<file path="src/rtl/rtc_bcd_core.sv">
// BCD real-time clock core: exact-period prescaler, 24 h internal time with 12/24 h display,
// alarm and a byte-wide register bus with registered readback.
module rtc_bcd_core #(
    parameter int unsigned CLK_HZ       = 31500000,
    parameter int unsigned HOUR_MODE_24 = 1,
    parameter int unsigned COLOR_W      = 4
) (
    input  logic               clk,
    input  logic               reset_n,
    input  logic               adj_sec,
    input  logic               adj_min,
    input  logic               adj_hrs,
    input  logic               wr_en,
    input  logic [7:0]         wr_addr,
    input  logic [7:0]         wr_data,
    input  logic [7:0]         rd_addr,
    output logic [7:0]         rd_data,
    output logic [3:0]         sec_u,
    output logic [2:0]         sec_d,
    output logic [3:0]         min_u,
    output logic [2:0]         min_d,
    output logic [3:0]         hrs_u,
    output logic [1:0]         hrs_d,
    output logic               pm,
    output logic [COLOR_W-1:0] color_offset,
    output logic               sec_tick,
    output logic               alarm_hit
);

    localparam int unsigned PW = $clog2(CLK_HZ);
    localparam logic [PW-1:0] PRESC_MAX = PW'(CLK_HZ - 1);

    function automatic logic [5:0] bcd_to_bin(input logic [1:0] tens, input logic [3:0] units);
        return ({4'b0, tens} * 6'd10) + {2'b0, units};
    endfunction

    function automatic logic [5:0] bin_to_bcd(input logic [5:0] b);
        logic [5:0] r;
        r = b;
        if (b >= 6'd20) begin
            r = b - 6'd20;
            return {2'd2, r[3:0]};
        end else if (b >= 6'd10) begin
            r = b - 6'd10;
            return {2'd1, r[3:0]};
        end
        return {2'd0, r[3:0]};
    endfunction

    function automatic logic sec_ok(input logic [7:0] d);
        return !d[7] && (d[6:4] <= 3'd5) && (d[3:0] <= 4'd9);
    endfunction

    function automatic logic hr24_ok(input logic [7:0] d);
        return (d[7:6] == 2'b00) && (d[3:0] <= 4'd9) && (bcd_to_bin(d[5:4], d[3:0]) <= 6'd23);
    endfunction

    function automatic logic hr12_ok(input logic [7:0] d);
        logic [5:0] h;
        h = bcd_to_bin(d[5:4], d[3:0]);
        return !d[6] && (d[3:0] <= 4'd9) && (h >= 6'd1) && (h <= 6'd12);
    endfunction

    logic [3:0] sec_u_q, sec_u_d, min_u_q, min_u_d, hr_u_q, hr_u_d, hrs_u_q, hrs_u_d;
    logic [2:0] sec_d_q, sec_d_d, min_d_q, min_d_d;
    logic [1:0] hr_d_q, hr_d_d, hrs_d_q, hrs_d_d;
    logic       pm_q, pm_d, mode24_q, mode24_d, run_q, run_d, alarm_en_q, alarm_en_d;
    logic [6:0] al_min_q, al_min_d;
    logic [5:0] al_hrs_q, al_hrs_d;
    logic       alarm_flag_q, alarm_flag_d, tick_pend_q, tick_pend_d;
    logic       sec_tick_q, sec_tick_d, alarm_hit_q, alarm_hit_d;
    logic [PW-1:0]      presc_q, presc_d;
    logic [COLOR_W-1:0] color_q, color_d;
    logic [7:0]         rd_data_q, rd_data_d;

    logic       wr_sec, wr_min, wr_hrs, wr_ctl, tick_wrap, pend, do_tick;
    logic       sec_max, min_max, hr_max, min_step, hr_step;
    logic [5:0] hb, disp, disp_bcd, h12, h24;

    always_comb begin
        sec_u_d = sec_u_q;  sec_d_d = sec_d_q;
        min_u_d = min_u_q;  min_d_d = min_d_q;
        hr_u_d = hr_u_q;    hr_d_d = hr_d_q;
        mode24_d = mode24_q; run_d = run_q; alarm_en_d = alarm_en_q;
        al_min_d = al_min_q; al_hrs_d = al_hrs_q;
        color_d = color_q;
        alarm_hit_d = 1'b0;
        h12 = 6'd0;
        h24 = 6'd0;

        wr_sec = wr_en && (wr_addr == 8'h00) && sec_ok(wr_data);
        wr_min = wr_en && (wr_addr == 8'h01) && sec_ok(wr_data);
        wr_hrs = wr_en && (wr_addr == 8'h02) &&
                 (mode24_q ? hr24_ok(wr_data) : hr12_ok(wr_data));
        wr_ctl = wr_en && (wr_addr == 8'h03);

        tick_wrap = run_q && (presc_q == PRESC_MAX);
        presc_d   = run_q ? (tick_wrap ? '0 : presc_q + PW'(1)) : presc_q;
        // Adjusts and time writes win; a pending tick simply waits for a free cycle.
        pend        = tick_pend_q | tick_wrap;
        do_tick     = pend && !(adj_sec || adj_min || adj_hrs || wr_sec || wr_min || wr_hrs);
        tick_pend_d = pend && !do_tick;
        sec_tick_d  = do_tick;

        sec_max  = (sec_u_q == 4'd9) && (sec_d_q == 3'd5);
        min_max  = (min_u_q == 4'd9) && (min_d_q == 3'd5);
        hr_max   = (hr_u_q == 4'd3) && (hr_d_q == 2'd2);
        min_step = (do_tick && sec_max) || adj_min;
        hr_step  = (do_tick && sec_max && min_max) || adj_hrs;

        if (do_tick || adj_sec) begin
            if (sec_u_q == 4'd9) begin
                sec_u_d = 4'd0;
                sec_d_d = sec_max ? 3'd0 : sec_d_q + 3'd1;
            end else begin
                sec_u_d = sec_u_q + 4'd1;
            end
        end
        if (min_step) begin
            color_d = color_q + COLOR_W'(1);
            if (min_u_q == 4'd9) begin
                min_u_d = 4'd0;
                min_d_d = min_max ? 3'd0 : min_d_q + 3'd1;
            end else begin
                min_u_d = min_u_q + 4'd1;
            end
        end
        if (hr_step) begin
            if (hr_max) begin
                hr_u_d = 4'd0;
                hr_d_d = 2'd0;
            end else if (hr_u_q == 4'd9) begin
                hr_u_d = 4'd0;
                hr_d_d = hr_d_q + 2'd1;
            end else begin
                hr_u_d = hr_u_q + 4'd1;
            end
        end

        if (wr_sec) begin
            sec_d_d     = wr_data[6:4];
            sec_u_d     = wr_data[3:0];
            presc_d     = '0;
            tick_pend_d = 1'b0;
        end
        if (wr_min) begin
            min_d_d = wr_data[6:4];
            min_u_d = wr_data[3:0];
        end
        if (wr_hrs) begin
            if (mode24_q) begin
                h24 = bcd_to_bin(wr_data[5:4], wr_data[3:0]);
            end else begin
                h12 = bcd_to_bin(wr_data[5:4], wr_data[3:0]);
                if (h12 == 6'd12) h24 = wr_data[7] ? 6'd12 : 6'd0;
                else              h24 = wr_data[7] ? h12 + 6'd12 : h12;
            end
            {hr_d_d, hr_u_d} = bin_to_bcd(h24);
        end
        if (wr_ctl) begin
            mode24_d   = wr_data[0];
            run_d      = wr_data[1];
            alarm_en_d = wr_data[2];
        end
        if (wr_en && (wr_addr == 8'h04) && sec_ok(wr_data)) al_min_d = wr_data[6:0];
        if (wr_en && (wr_addr == 8'h05) && hr24_ok(wr_data)) al_hrs_d = wr_data[5:0];

        if (do_tick && alarm_en_q && (sec_d_d == 3'd0) && (sec_u_d == 4'd0) &&
            ({min_d_d, min_u_d} == al_min_q) && ({hr_d_d, hr_u_d} == al_hrs_q)) begin
            alarm_hit_d = 1'b1;
        end
        alarm_flag_d = alarm_hit_d ||
                       (alarm_flag_q && !(wr_en && (wr_addr == 8'h06) && wr_data[0]));

        hb = bcd_to_bin(hr_d_d, hr_u_d);
        if (mode24_d)          disp = hb;
        else if (hb == 6'd0)   disp = 6'd12;
        else if (hb > 6'd12)   disp = hb - 6'd12;
        else                   disp = hb;
        disp_bcd = bin_to_bcd(disp);
        hrs_d_d  = disp_bcd[5:4];
        hrs_u_d  = disp_bcd[3:0];
        pm_d     = (hb >= 6'd12);

        unique case (rd_addr)
            8'h00:   rd_data_d = {1'b0, sec_d_d, sec_u_d};
            8'h01:   rd_data_d = {1'b0, min_d_d, min_u_d};
            8'h02:   rd_data_d = mode24_d ? {2'b00, hr_d_d, hr_u_d} : {pm_d, 1'b0, disp_bcd};
            8'h03:   rd_data_d = {5'b0, alarm_en_d, run_d, mode24_d};
            8'h04:   rd_data_d = {1'b0, al_min_d};
            8'h05:   rd_data_d = {2'b00, al_hrs_d};
            8'h06:   rd_data_d = {7'b0, alarm_flag_d};
            default: rd_data_d = 8'h00;
        endcase
    end

    always_ff @(posedge clk or negedge reset_n) begin
        if (!reset_n) begin
            sec_u_q <= '0; sec_d_q <= '0; min_u_q <= '0; min_d_q <= '0;
            hr_u_q <= '0;  hr_d_q <= '0;  hrs_u_q <= '0; hrs_d_q <= '0; pm_q <= 1'b0;
            mode24_q <= (HOUR_MODE_24 != 0); run_q <= 1'b1; alarm_en_q <= 1'b0;
            al_min_q <= '0; al_hrs_q <= '0; alarm_flag_q <= 1'b0;
            presc_q <= '0; tick_pend_q <= 1'b0; color_q <= '0;
            rd_data_q <= '0; sec_tick_q <= 1'b0; alarm_hit_q <= 1'b0;
        end else begin
            sec_u_q <= sec_u_d; sec_d_q <= sec_d_d; min_u_q <= min_u_d; min_d_q <= min_d_d;
            hr_u_q <= hr_u_d;   hr_d_q <= hr_d_d;   hrs_u_q <= hrs_u_d; hrs_d_q <= hrs_d_d;
            pm_q <= pm_d;
            mode24_q <= mode24_d; run_q <= run_d; alarm_en_q <= alarm_en_d;
            al_min_q <= al_min_d; al_hrs_q <= al_hrs_d; alarm_flag_q <= alarm_flag_d;
            presc_q <= presc_d; tick_pend_q <= tick_pend_d; color_q <= color_d;
            rd_data_q <= rd_data_d; sec_tick_q <= sec_tick_d; alarm_hit_q <= alarm_hit_d;
        end
    end

    assign sec_u        = sec_u_q;
    assign sec_d        = sec_d_q;
    assign min_u        = min_u_q;
    assign min_d        = min_d_q;
    assign hrs_u        = hrs_u_q;
    assign hrs_d        = hrs_d_q;
    assign pm           = pm_q;
    assign color_offset = color_q;
    assign sec_tick     = sec_tick_q;
    assign alarm_hit    = alarm_hit_q;
    assign rd_data      = rd_data_q;

endmodule

</file>
<file path="config.mk">
export PLATFORM = ihp-sg13g2
export DESIGN_NAME = rtc_bcd_core
export DESIGN_NICKNAME = d
export VERILOG_FILES = /design/src/rtl/rtc_bcd_core.sv
export SDC_FILE = /design/constraint.sdc
export NUM_CORES = 1
export LEC_CHECK = 0
export BUFFER_PORTS_ARGS = -buffer_cell sg13g2_buf_2
export CAP_MARGIN = 15
export CELL_PAD_IN_SITES_DETAIL_PLACEMENT = 1
export CELL_PAD_IN_SITES_GLOBAL_PLACEMENT = 1
export CORE_MARGIN = 20
export CORE_UTILIZATION = 25
export CTS_BUF_LIST = sg13g2_buf_16
export DETAILED_ROUTE_END_ITERATION = 10
export MAX_ROUTING_LAYER = Metal4
export PLACE_DENSITY_LB_ADDON = 0.1
export SLEW_MARGIN = 20
export SYNTH_ARGS = -nofsm -noshare
export SYNTH_HDL_FRONTEND = slang
export SYNTH_SLANG_ARGS = --single-unit
</file>
<file path="constraint.sdc">
create_clock -name clk -period 2.9 [get_ports clk]
set_input_delay 0.29 -clock clk [delete_from_list [all_inputs] [get_ports clk]]
set_output_delay 0.29 -clock clk [all_outputs]
set_load 0.01 [all_outputs]
</file>
* After elaboration in Yosys (flattened, before gate mapping) *
Index checks and enable logic that the tools add are counted.

operators by class
  $add $sub $neg = 16
  $mul = 2
  order comparisons = 11
  equal/unequal tests = 23
  mux-type cells = 58
  bitwise logic cells = 1
  reduce and logical (&&, ||, !) cells = 55

operators by type and width
  kind                                                                                  number
  6-bit two-way mux                                                                     14
  25-bit two-way mux                                                                    3
  4-bit two-way mux                                                                     15
  8-bit case mux with 7 select lines                                                    1
  8-bit by 3-bit == test with 1-bit output (second input constant)                      6
  1-bit logical AND                                                                     34
  8-bit by 2-bit == test with 1-bit output (second input constant)                      4
  25-bit by 1-bit adder with 25-bit output (second input constant)                      1
  25-bit == test (second input constant)                                                1
  3-bit two-way mux                                                                     8
  6-bit by 4-bit greater-or-equal comparator with 1-bit output (second input constant)  3
  4-bit by 1-bit adder with 4-bit output (second input constant)                        4
  8-bit by 1-bit == test with 1-bit output (second input constant)                      2
  8-bit logical NOT                                                                     2
  6-bit by 4-bit adder with 6-bit output                                                2
  4-bit == test (second input constant)                                                 3
  6-bit by 5-bit greater-or-equal comparator with 1-bit output (second input constant)  2
  1-bit two-way mux                                                                     11
  2-bit by 3-bit multiplier with 5-bit output (second input constant)                   2
  1-bit logical OR                                                                      9
  2-bit two-way mux                                                                     4
  8-bit two-way mux                                                                     1
  4-bit by 3-bit subtractor with 4-bit output (second input constant)                   2
  4-bit subtractor (second input constant)                                              2
  other kinds (24)                                                                      30

storage, ports and cells
  register bits after elaboration = 84
  input bits = 30
  output and inout port bits = 35
  logic and storage cells = 187

* Depth between registers and ports, before layout *
Gate-level depths: netlist of run 1.

  depth after elaboration = 27
  depth in mapped cells = 21
  depth with buffers taken out = 17

* Least setup slack after synthesis of run 1 *
Ideal clock, no wire load.

  kind = input port to flip-flop
  from = input port wr_data[2]
  to = register rd_data_q[4], in the netlist rd_data[4]
  setup time = 0.131 ns
  arrival = 2.437 ns
  required time = 2.769 ns
  path slack = 0.332 ns
  cell stages on the path = 18
  path buffers = 2
  path through = buf_4 -> buf_4 -> or2_1 -> a221oi_1 -> a21oi_2 -> and4_1 -> a22oi_1 -> mux2_2 -> o21ai_1 -> inv_2 -> and2_1 -> mux2_1 -> a221oi_1 -> a21oi_2 -> a21oi_2 -> o21ai_1 -> a21o_1 -> o21ai_1

between the ends
  longest elaborated chain between the ends = 26
  elaborated cells on any way between the ends = 71
  classes of those cells = add/sub (6); mul (1); order compare (9); eq/ne (1); mux (32); reduce/logical (22)

RTL lines
  element                                                                          line  text
  start, declared                                                                  15    input logic [7:0] wr_data,
  branches (longest 25 deep; another with 6-bit by 4-bit adder with 6-bit output)  --
  8-bit case mux with 7 select lines *                                             185   unique case (rd_addr)
  via rd_data_d[4]                                                                 74    logic [7:0] rd_data_q, rd_data_d;
  end signal, assigned                                                             212   rd_data_q <= rd_data_d; sec_tick_q <= sec_tick_d; alarm_hit_q <= alarm_hit_d;
  end, declared                                                                    74

Mark *: on every way through the listed nets, which the timed path passes. The select of a mux whose other input is x is not followed.
A chain may end at the register's enable or synchronous reset.

* Worst setup path after layout of run 1 *
  from = register sec_d_q[1], in the netlist sec_d[1]
  to = register rd_data_q[4], in the netlist rd_data[4]

between the ends
  longest elaborated chain between the ends = 19
  elaborated cells on any way between the ends = 32
  classes of those cells = add/sub (2); mul (1); order compare (3); eq/ne (1); mux (19); reduce/logical (6)

RTL lines
  element                                                       line      text
  start, declared                                               65        logic [2:0] sec_d_q, sec_d_d, min_d_q, min_d_d;
  start signal, assigned                                        199       sec_u_q <= '0; sec_d_q <= '0; min_u_q <= '0; min_d_q <= '0;
  start signal, assigned                                        206       sec_u_q <= sec_u_d; sec_d_q <= sec_d_d; min_u_q <= min_u_d; min_d_q <= min_d_d;
  3-bit == test *                                               105       sec_max = (sec_u_q == 4'd9) && (sec_d_q == 3'd5);
  1-bit logical AND *                                           105
  1-bit logical AND                                             108, 109
  1-bit logical AND                                             109       hr_step = (do_tick && sec_max && min_max) || adj_hrs;
  1-bit logical OR                                              109
  2-bit two-way mux                                             128       if (hr_step) begin
  2-bit two-way mux                                             150       if (wr_hrs) begin
  2-bit by 3-bit multiplier with 5-bit output                   34        return ({4'b0, tens} * 6'd10) + {2'b0, units};
  (+4 left out)                                                 --
  6-bit two-way mux                                             176       if (mode24_d) disp = hb;
  6-bit by 4-bit greater-or-equal comparator with 1-bit output  43        end else if (b >= 6'd10) begin
  1-bit two-way mux                                             43
  1-bit two-way mux                                             40        if (b >= 6'd20) begin
  6-bit two-way mux                                             47        return {2'd0, r[3:0]};
  8-bit two-way mux                                             188       8'h02: rd_data_d = mode24_d ? {2'b00, hr_d_d, hr_u_d} : {pm_d, 1'b0, disp_bcd};
  8-bit case mux with 7 select lines *                          185
  via rd_data_d[4]                                              74

The timed path passes the listed nets; every way through them passes the cells marked *.

==> results of run 1 <==
[path summary, 6_finish.rpt]
kind | from | endpoint | slack [ns] | depth (start not counted)
max in group asynchronous | reset_n | al_hrs_q[5]$_DFF_PN0_ | 1.76 | 4
min in group asynchronous | reset_n | presc_q[18]$_DFFE_PN0P_ | 0.31 | 1
setup / recovery | sec_d[1]$_DFF_PN0_ | rd_data[4]$_DFF_PN0_ | 0.14 | 19
setup reg to reg | sec_d[1]$_DFF_PN0_ | rd_data[4]$_DFF_PN0_ | 0.14 | 19
hold / removal | color_offset[3]$_DFFE_PN0P_ | color_offset[3]$_DFFE_PN0P_ | 0.29 | 1
hold reg to reg | color_offset[3]$_DFFE_PN0P_ | color_offset[3]$_DFFE_PN0P_ | 0.29 | 1
[power breakdown]
group          total, mW  internal [mW]  switching (mW)
Sequential          2.05           1.90           0.151
Combinational       1.74          0.795           0.948
Clock               1.26          0.858           0.399
Total               5.06           3.56            1.50
[repair_timing]
item | in CTS | in global routing
pin swaps | 3 | 26
resized for setup | 0 | 18
setup endpoints to repair | 4 | 11
setup buffers | 2 | 36
[state kept, by name, indices dropped and copies added, names as in the netlist, 4 cells and up]
signal        flops
color_offset      4
al_hrs_q          6
sec_u             4
hrs_u             4
presc_q          25
al_min_q          7
rd_data           8
min_u             4
[worst reg2reg max path, stage by stage, from the launching register on]
cell and delay (ns):
dfrbpq_2 0.19, nand3b_1 0.13, or3_1 0.18, nor4_2 0.10, buf_4 0.14, nand3_1 0.11
o21ai_1 0.18, mux2_1 0.20, a221oi_1 0.17, buf_2 0.17, mux2_1 0.18, a221oi_1 0.17
buf_2 0.13, o21ai_1 0.09, buf_1 0.09, nand2_2 0.05, buf_1 0.08, o21ai_1 0.05
a21o_1 0.13, o21ai_1 0.09
[kinds of logic after synthesis]
| kind of cell | after synthesis |
|---|---|
| AOI/OAI and AO/OA | 148 |
| xor gates and xnor gates | 50 |
| buffers and inverters | 85 |
| DFF | 83 |
| muxes | 24 |
| and+or+nand+nor | 353 |
[area by class of cell]
type                            count  area, sq um
Fill cell                        3158        29400
Clock inverter                     13         70.8
Sequential cell                    83         4070
Multi-Input combinational cell    575         6000
Timing Repair Buffer              207         1730
Clock buffer                       17          771
Inverter                           33          191
[cells in the final DEF (no fill, tap or decap), drive strengths merged, types with 20 or more instances in the layout]
cell type	instances
nor2b	24
inv	46
xnor2	22
dfrbpq	83
mux2	24
a221oi	20
buf	224
xor2	28
nand4	23
nand2	66
o21ai	48
a21oi	48
nand2b	20
nand3	35
nor2	81
nor3	22
and2	21
[routing by layer]
metal,vias to the layer above,global-route usage
Metal2,2746,0.152
Metal1,3017,-
Metal3,49,0.104
Metal4,0,0
Metal5,-,-
[metrics by stage]
step | TNS, ns | worst slack, ns | instances | util
final | 0 | 0.142 | 928 | 0.304
after global routing | -0.157 | -0.0550 | 928 | 0.304
after CTS | 0 | 0.00183 | 893 | 0.295
after detailed placement | -0.251 | -0.0921 | 861 | 0.275
after global placement | -0.0403 | -0.0263 | 861 | 0.275
after floorplan | 0 | 0.332 | 743 | -
==> impl_metrics.py, run 1 <==
metrics = {
    "run_status": {
        "status": "finished with violations",
        "violations": "max-fanout violations",
    },
    "clock_tree": {
        "h-tree-depth": 4,
        "cts.clk_slew.worst_paths_ns": 0.03,
        "clock_path_buffers": 2,
        "clock_latency_ns": 0.22,
        "cts_hold_buf": 0,
        "clock-root-buffer": "buf_16",
        "clock_sinks": 83,
        "numCtsBuffers": 17,
        "cts_tree": "done",
    },
    "finish": {
        "fin_nets": 947,
        "area_growth_pct": 19.7,
        "design_area_sq_mm": 0.0128,
        "drive_gt1_frac": 0.144,
        "diodes": 0,
    },
    "synth": {
        "yosys.area.top_type": "dfrbpq_1",
        "ys_types": 38,
        "syn_area_sq_mm": 0.0107,
        "ys_ff_latch": 83,
        "synthTopCellsByCount": "83 x dfrbpq_1, 79 x nor2_1, 66 x nand2_1",
        "syn_inst": 743,
        "synthMuxAreaShare": 0.0410,
        "synth_compound_area_frac": 0.147,
        "synth_comb_area_leader": "simple AND/OR/NAND/NOR gates",
        "synthSimpleGateAreaFrac": 0.300,
        "synth_most_common_cell": "dfrbpq_1",
        "synth_top_area_share": 0.379,
        "yosys-top-cells-area": "dfrbpq_1 38%, nor2_1 5.3%, nand2_1 4.5%",
        "ys.flop_type": "dfrbpq_1",
        "yosysSeqAreaShare": 0.379,
        "synth_xor_area_frac": 0.0677,
        "syn_nets": 773,
        "ys_warn_count": 1,
        "postSynthAreaPerCell_sq_um": 14.4,
    },
    "place": {
        "place_congestion": 0.597,
        "place_hpwl_um": 23400,
        "place_area_sq_mm": 0.0116,
        "place.port_buffers": 64,
    },
    "timing": {
        "slew_headroom": 0.751,
        "tightest_slew_ns": 0.625,
        "rsz0062_at_grt": "true",
        "setup_viol": 0,
        "drv_fanout": 1,
        "final_max_slew_viol_count": 0,
        "fmaxAchievable_ghz": 0.363,
        "fin_crit_sh": 0.951,
        "period_minus_slack_ns": 2.76,
        "holdWs_ns": 0.287,
        "final-hold-violation-count": 0,
        "fin_skew_ns": 0.0147,
    },
    "worst_setup_path": {
        "critPathMostFrequentCell": "o21ai_1",
        "required_ns": 2.99,
        "setup.worst_path.class": "register to register",
        "worstPathArrival_ns": 2.84,
        "cp_cell_sequence": "nand3b_1, or3_1, nor4_2, buf_4, nand3_1, o21ai_1, mux2_1, a221oi_1, buf_2, mux2_1, a221oi_1, buf_2, o21ai_1, buf_1, nand2_2, buf_1, o21ai_1, a21o_1, o21ai_1",
        "crit_path_max_incr_delay_ns": 0.20,
        "crit_buf_inv": 5,
        "cp_top_family": "compound AO/OA/AOI/OAI gates",
        "worst_setup_path_start_kind": "register",
        "endpoint_kind": "register",
        "path_max_fanout": 7,
        "crit_slowest_cell": "mux2_1",
    },
    "detailed_routing": {
        "wl_metal4_um": 253,
        "drtIter0Drc": 192,
        "top_layer_used": "Metal4",
        "wl_um": 28800,
        "route.metal3.wl_um": 13400,
        "wl_per_cell_um": 31.0,
        "drc_errors": 0,
        "dr.pass1.iters": 4,
        "num_vias": 5812,
        "drt-metal2-wl_um": 15100,
        "ant_nets": 0,
        "vias_per_cell": 6.26,
    },
    "power": {
        "ir_worst_vdd_uv": 9770,
        "leakagePower_nw": 1810,
        "total_power_mw": 5.06,
        "power_density_mw_per_mm2": 394,
    },
    "flow_run": {
        "max-cap-violations": 0,
    },
    "global_routing": {
        "grt_max_degree": 17,
        "antenna_found_initial": 0,
        "overflow": 0,
        "track_usage": 0.0870,
        "grt_pass1_vias": 6369,
        "grt_pass1_wl_um": 44700,
    },
    "floorplanning": {
        "die_h_um": 247,
        "die_w_um": 247,
        "io_pins": 65,
        "die_area_sq_mm": 0.0610,
        "core_area_sq_mm": 0.0422,
        "rows": 54,
        "initial_core_util": 0.254,
        "taps": 0,
    },
    "hold_path": {
        "min_path_type": "register to register",
    },
}
(Power assumes the default switching activity.)
==> inputs of run 2 (changes only) <==
==> constraint.sdc (replaced) <==
create_clock -name clk -period 2.8 [get_ports clk]
set_input_delay 0.28 -clock clk [delete_from_list [all_inputs] [get_ports clk]]
set_output_delay 0.28 -clock clk [all_outputs]
set_load 0.01 [all_outputs]
==> impl_metrics.py, run 2 (synthesis results as in run 1) <==
metrics = {
    "run_status": {
        "status": "finished with violations",
        "violations": "max-fanout violations",
    },
    "clock_tree": {
        "cts_tree": "done",
        "cts.clk_slew.worst_paths_ns": 0.03,
        "clock_path_buffers": 2,
        "clock_sinks": 83,
        "clock_latency_ns": 0.23,
        "numCtsBuffers": 17,
        "h-tree-depth": 4,
        "clock-root-buffer": "buf_16",
    },
    "power": {
        "power_density_mw_per_mm2": 404,
        "ir_worst_vdd_uv": 8390,
        "leakagePower_nw": 1790,
    },
    "timing": {
        "period_minus_slack_ns": 2.77,
        "final_max_slew_viol_count": 0,
        "slew_headroom": 0.768,
        "fmaxAchievable_ghz": 0.361,
        "setup_viol": 0,
        "tightest_slew_ns": 0.582,
        "holdWs_ns": 0.275,
        "tns_ns": 0,
        "final-hold-violation-count": 0,
        "fin_skew_ns": 0.0182,
        "rsz0062_at_grt": "true",
        "fin_crit_sh": 0.988,
        "drv_fanout": 1,
    },
    "global_routing": {
        "metal3_usage": 0.102,
        "overflow": 0,
        "grt_pass1_wl_um": 45100,
        "grt_max_degree": 17,
        "track_usage": 0.0879,
        "antenna_found_initial": 0,
        "use_metal4": 0,
        "grt-busiest-layer": "Metal2",
        "grt_use_metal2": 0.157,
        "grt_pass1_vias": 6433,
    },
    "hold_path": {
        "min_path_type": "input port to async pin",
    },
    "worst_setup_path": {
        "required_ns": 2.89,
        "worst_setup_path_start_kind": "register",
        "endpoint_kind": "register",
        "path_max_fanout": 3,
        "setup.worst_path.class": "register to register",
        "worstPathArrival_ns": 2.86,
    },
    "finish": {
        "design_area_sq_mm": 0.0133,
        "largest_reg_flops": 25,
        "fin_nets": 991,
        "final_common_cell": "buf_1",
        "drive_gt1_frac": 0.163,
        "most-common-layout-cells": "160 x buf_1, 81 x buf_2, 79 x dfrbpq_1, 76 x nor2_1, 63 x nand2_1",
        "top_register": "presc_q",
        "area_growth_pct": 24.1,
        "diodes": 0,
        "final_util": 0.315,
        "finalNonFillerCells": 972,
    },
    "floorplanning": {
        "core_area_sq_mm": 0.0422,
        "rows": 54,
        "taps": 0,
        "die_h_um": 247,
        "die_area_sq_mm": 0.0610,
        "initial_core_util": 0.254,
        "die_w_um": 247,
        "io_pins": 65,
    },
    "detailed_routing": {
        "vias_per_cell": 6.23,
        "drtIter0Drc": 210,
        "wl_metal4_um": 354,
        "ant_nets": 0,
        "wl_um": 29900,
        "drc_errors": 0,
        "dr.pass1.iters": 5,
        "wl_per_cell_um": 30.7,
        "drt-metal2-wl_um": 16100,
        "num_vias": 6054,
        "route.metal3.wl_um": 13400,
    },
    "place": {
        "placed_cells": 892,
        "place_hpwl_um": 24100,
        "place_congestion": 0.598,
        "place_area_sq_mm": 0.0119,
        "place.port_buffers": 64,
    },
    "flow_run": {
        "max-cap-violations": 0,
    },
}
==> run 2: routing by layer <==
metal   share of wire  vias up
Metal5              0        -
Metal4          0.012        0
Metal3           0.45       74
Metal2           0.54     2869
Metal1              -     3111
==> run 2: layout make-up <==
class	instances	area (sq um)
Fill cell	3141	28900
Multi-Input combinational cell	575	6090
Sequential cell	83	4070
Timing Repair Buffer	251	2100
Clock buffer	17	771
Inverter	33	191
Clock inverter	13	70.8
==> run 2: path summary, 6_finish.rpt <==
check / startpoint / endpoint / slack [ns] / depth (start not counted)
worst min-delay path: reset_n / presc_q[3]$_DFFE_PN0P_ / 0.27 / 1
worst min register to register: color_offset[3]$_DFFE_PN0P_ / color_offset[3]$_DFFE_PN0P_ / 0.28 / 1
worst max register to register: presc_q[2]$_DFFE_PN0P_ / presc_q[24]$_DFFE_PN0P_ / 0.03 / 24
worst max-delay path: presc_q[2]$_DFFE_PN0P_ / presc_q[24]$_DFFE_PN0P_ / 0.03 / 24
min in group clk: color_offset[3]$_DFFE_PN0P_ / color_offset[3]$_DFFE_PN0P_ / 0.28 / 1
max in group asynchronous: reset_n / rd_data[5]$_DFF_PN0_ / 1.85 / 4
==> run 2: stage by stage <==
stage / worst slack, ns / total power [mW]
floorplan: 0.242 / 3.20
global placement: -0.149 / 3.83
detailed placement: -0.122 / 3.87
CTS: 0.000721 / 5.19
global route: -0.230 / 5.69
finish: 0.0324 / 5.37
==> run 2: worst max-delay path: stages, from the launching register on <==
cell and delay, ns:
dfrbpq_2 0.19, nand4_1 0.12, buf_2 0.13, buf_1 0.08
buf_1 0.07, buf_1 0.07, buf_1 0.08, buf_1 0.08
buf_1 0.07, buf_1 0.06, buf_1 0.06, buf_1 0.07
buf_1 0.07, buf_1 0.07, buf_1 0.07, buf_1 0.08
buf_1 0.09, nor2_1 0.08, nand4_1 0.25, nor3_2 0.18
and2_1 0.15, and2_1 0.13, nand2_1 0.12, nor4_1 0.16
a21o_1 0.11
==> run 2: repair_timing <==
| item | CTS | global route |
|---|---|---|
| gates resized for setup | 2 | 38 |
| hold buffers | 0 | 0 |
| pin swaps | 1 | 38 |
| setup buffers | 2 | 49 |
| setup endpoints to repair | 9 | 11 |
==> run 2: where the power goes <==
part	switching, mW	internal (mW)
sequential	0.137	1.97
clock	0.415	0.889
combinational	1.05	0.904
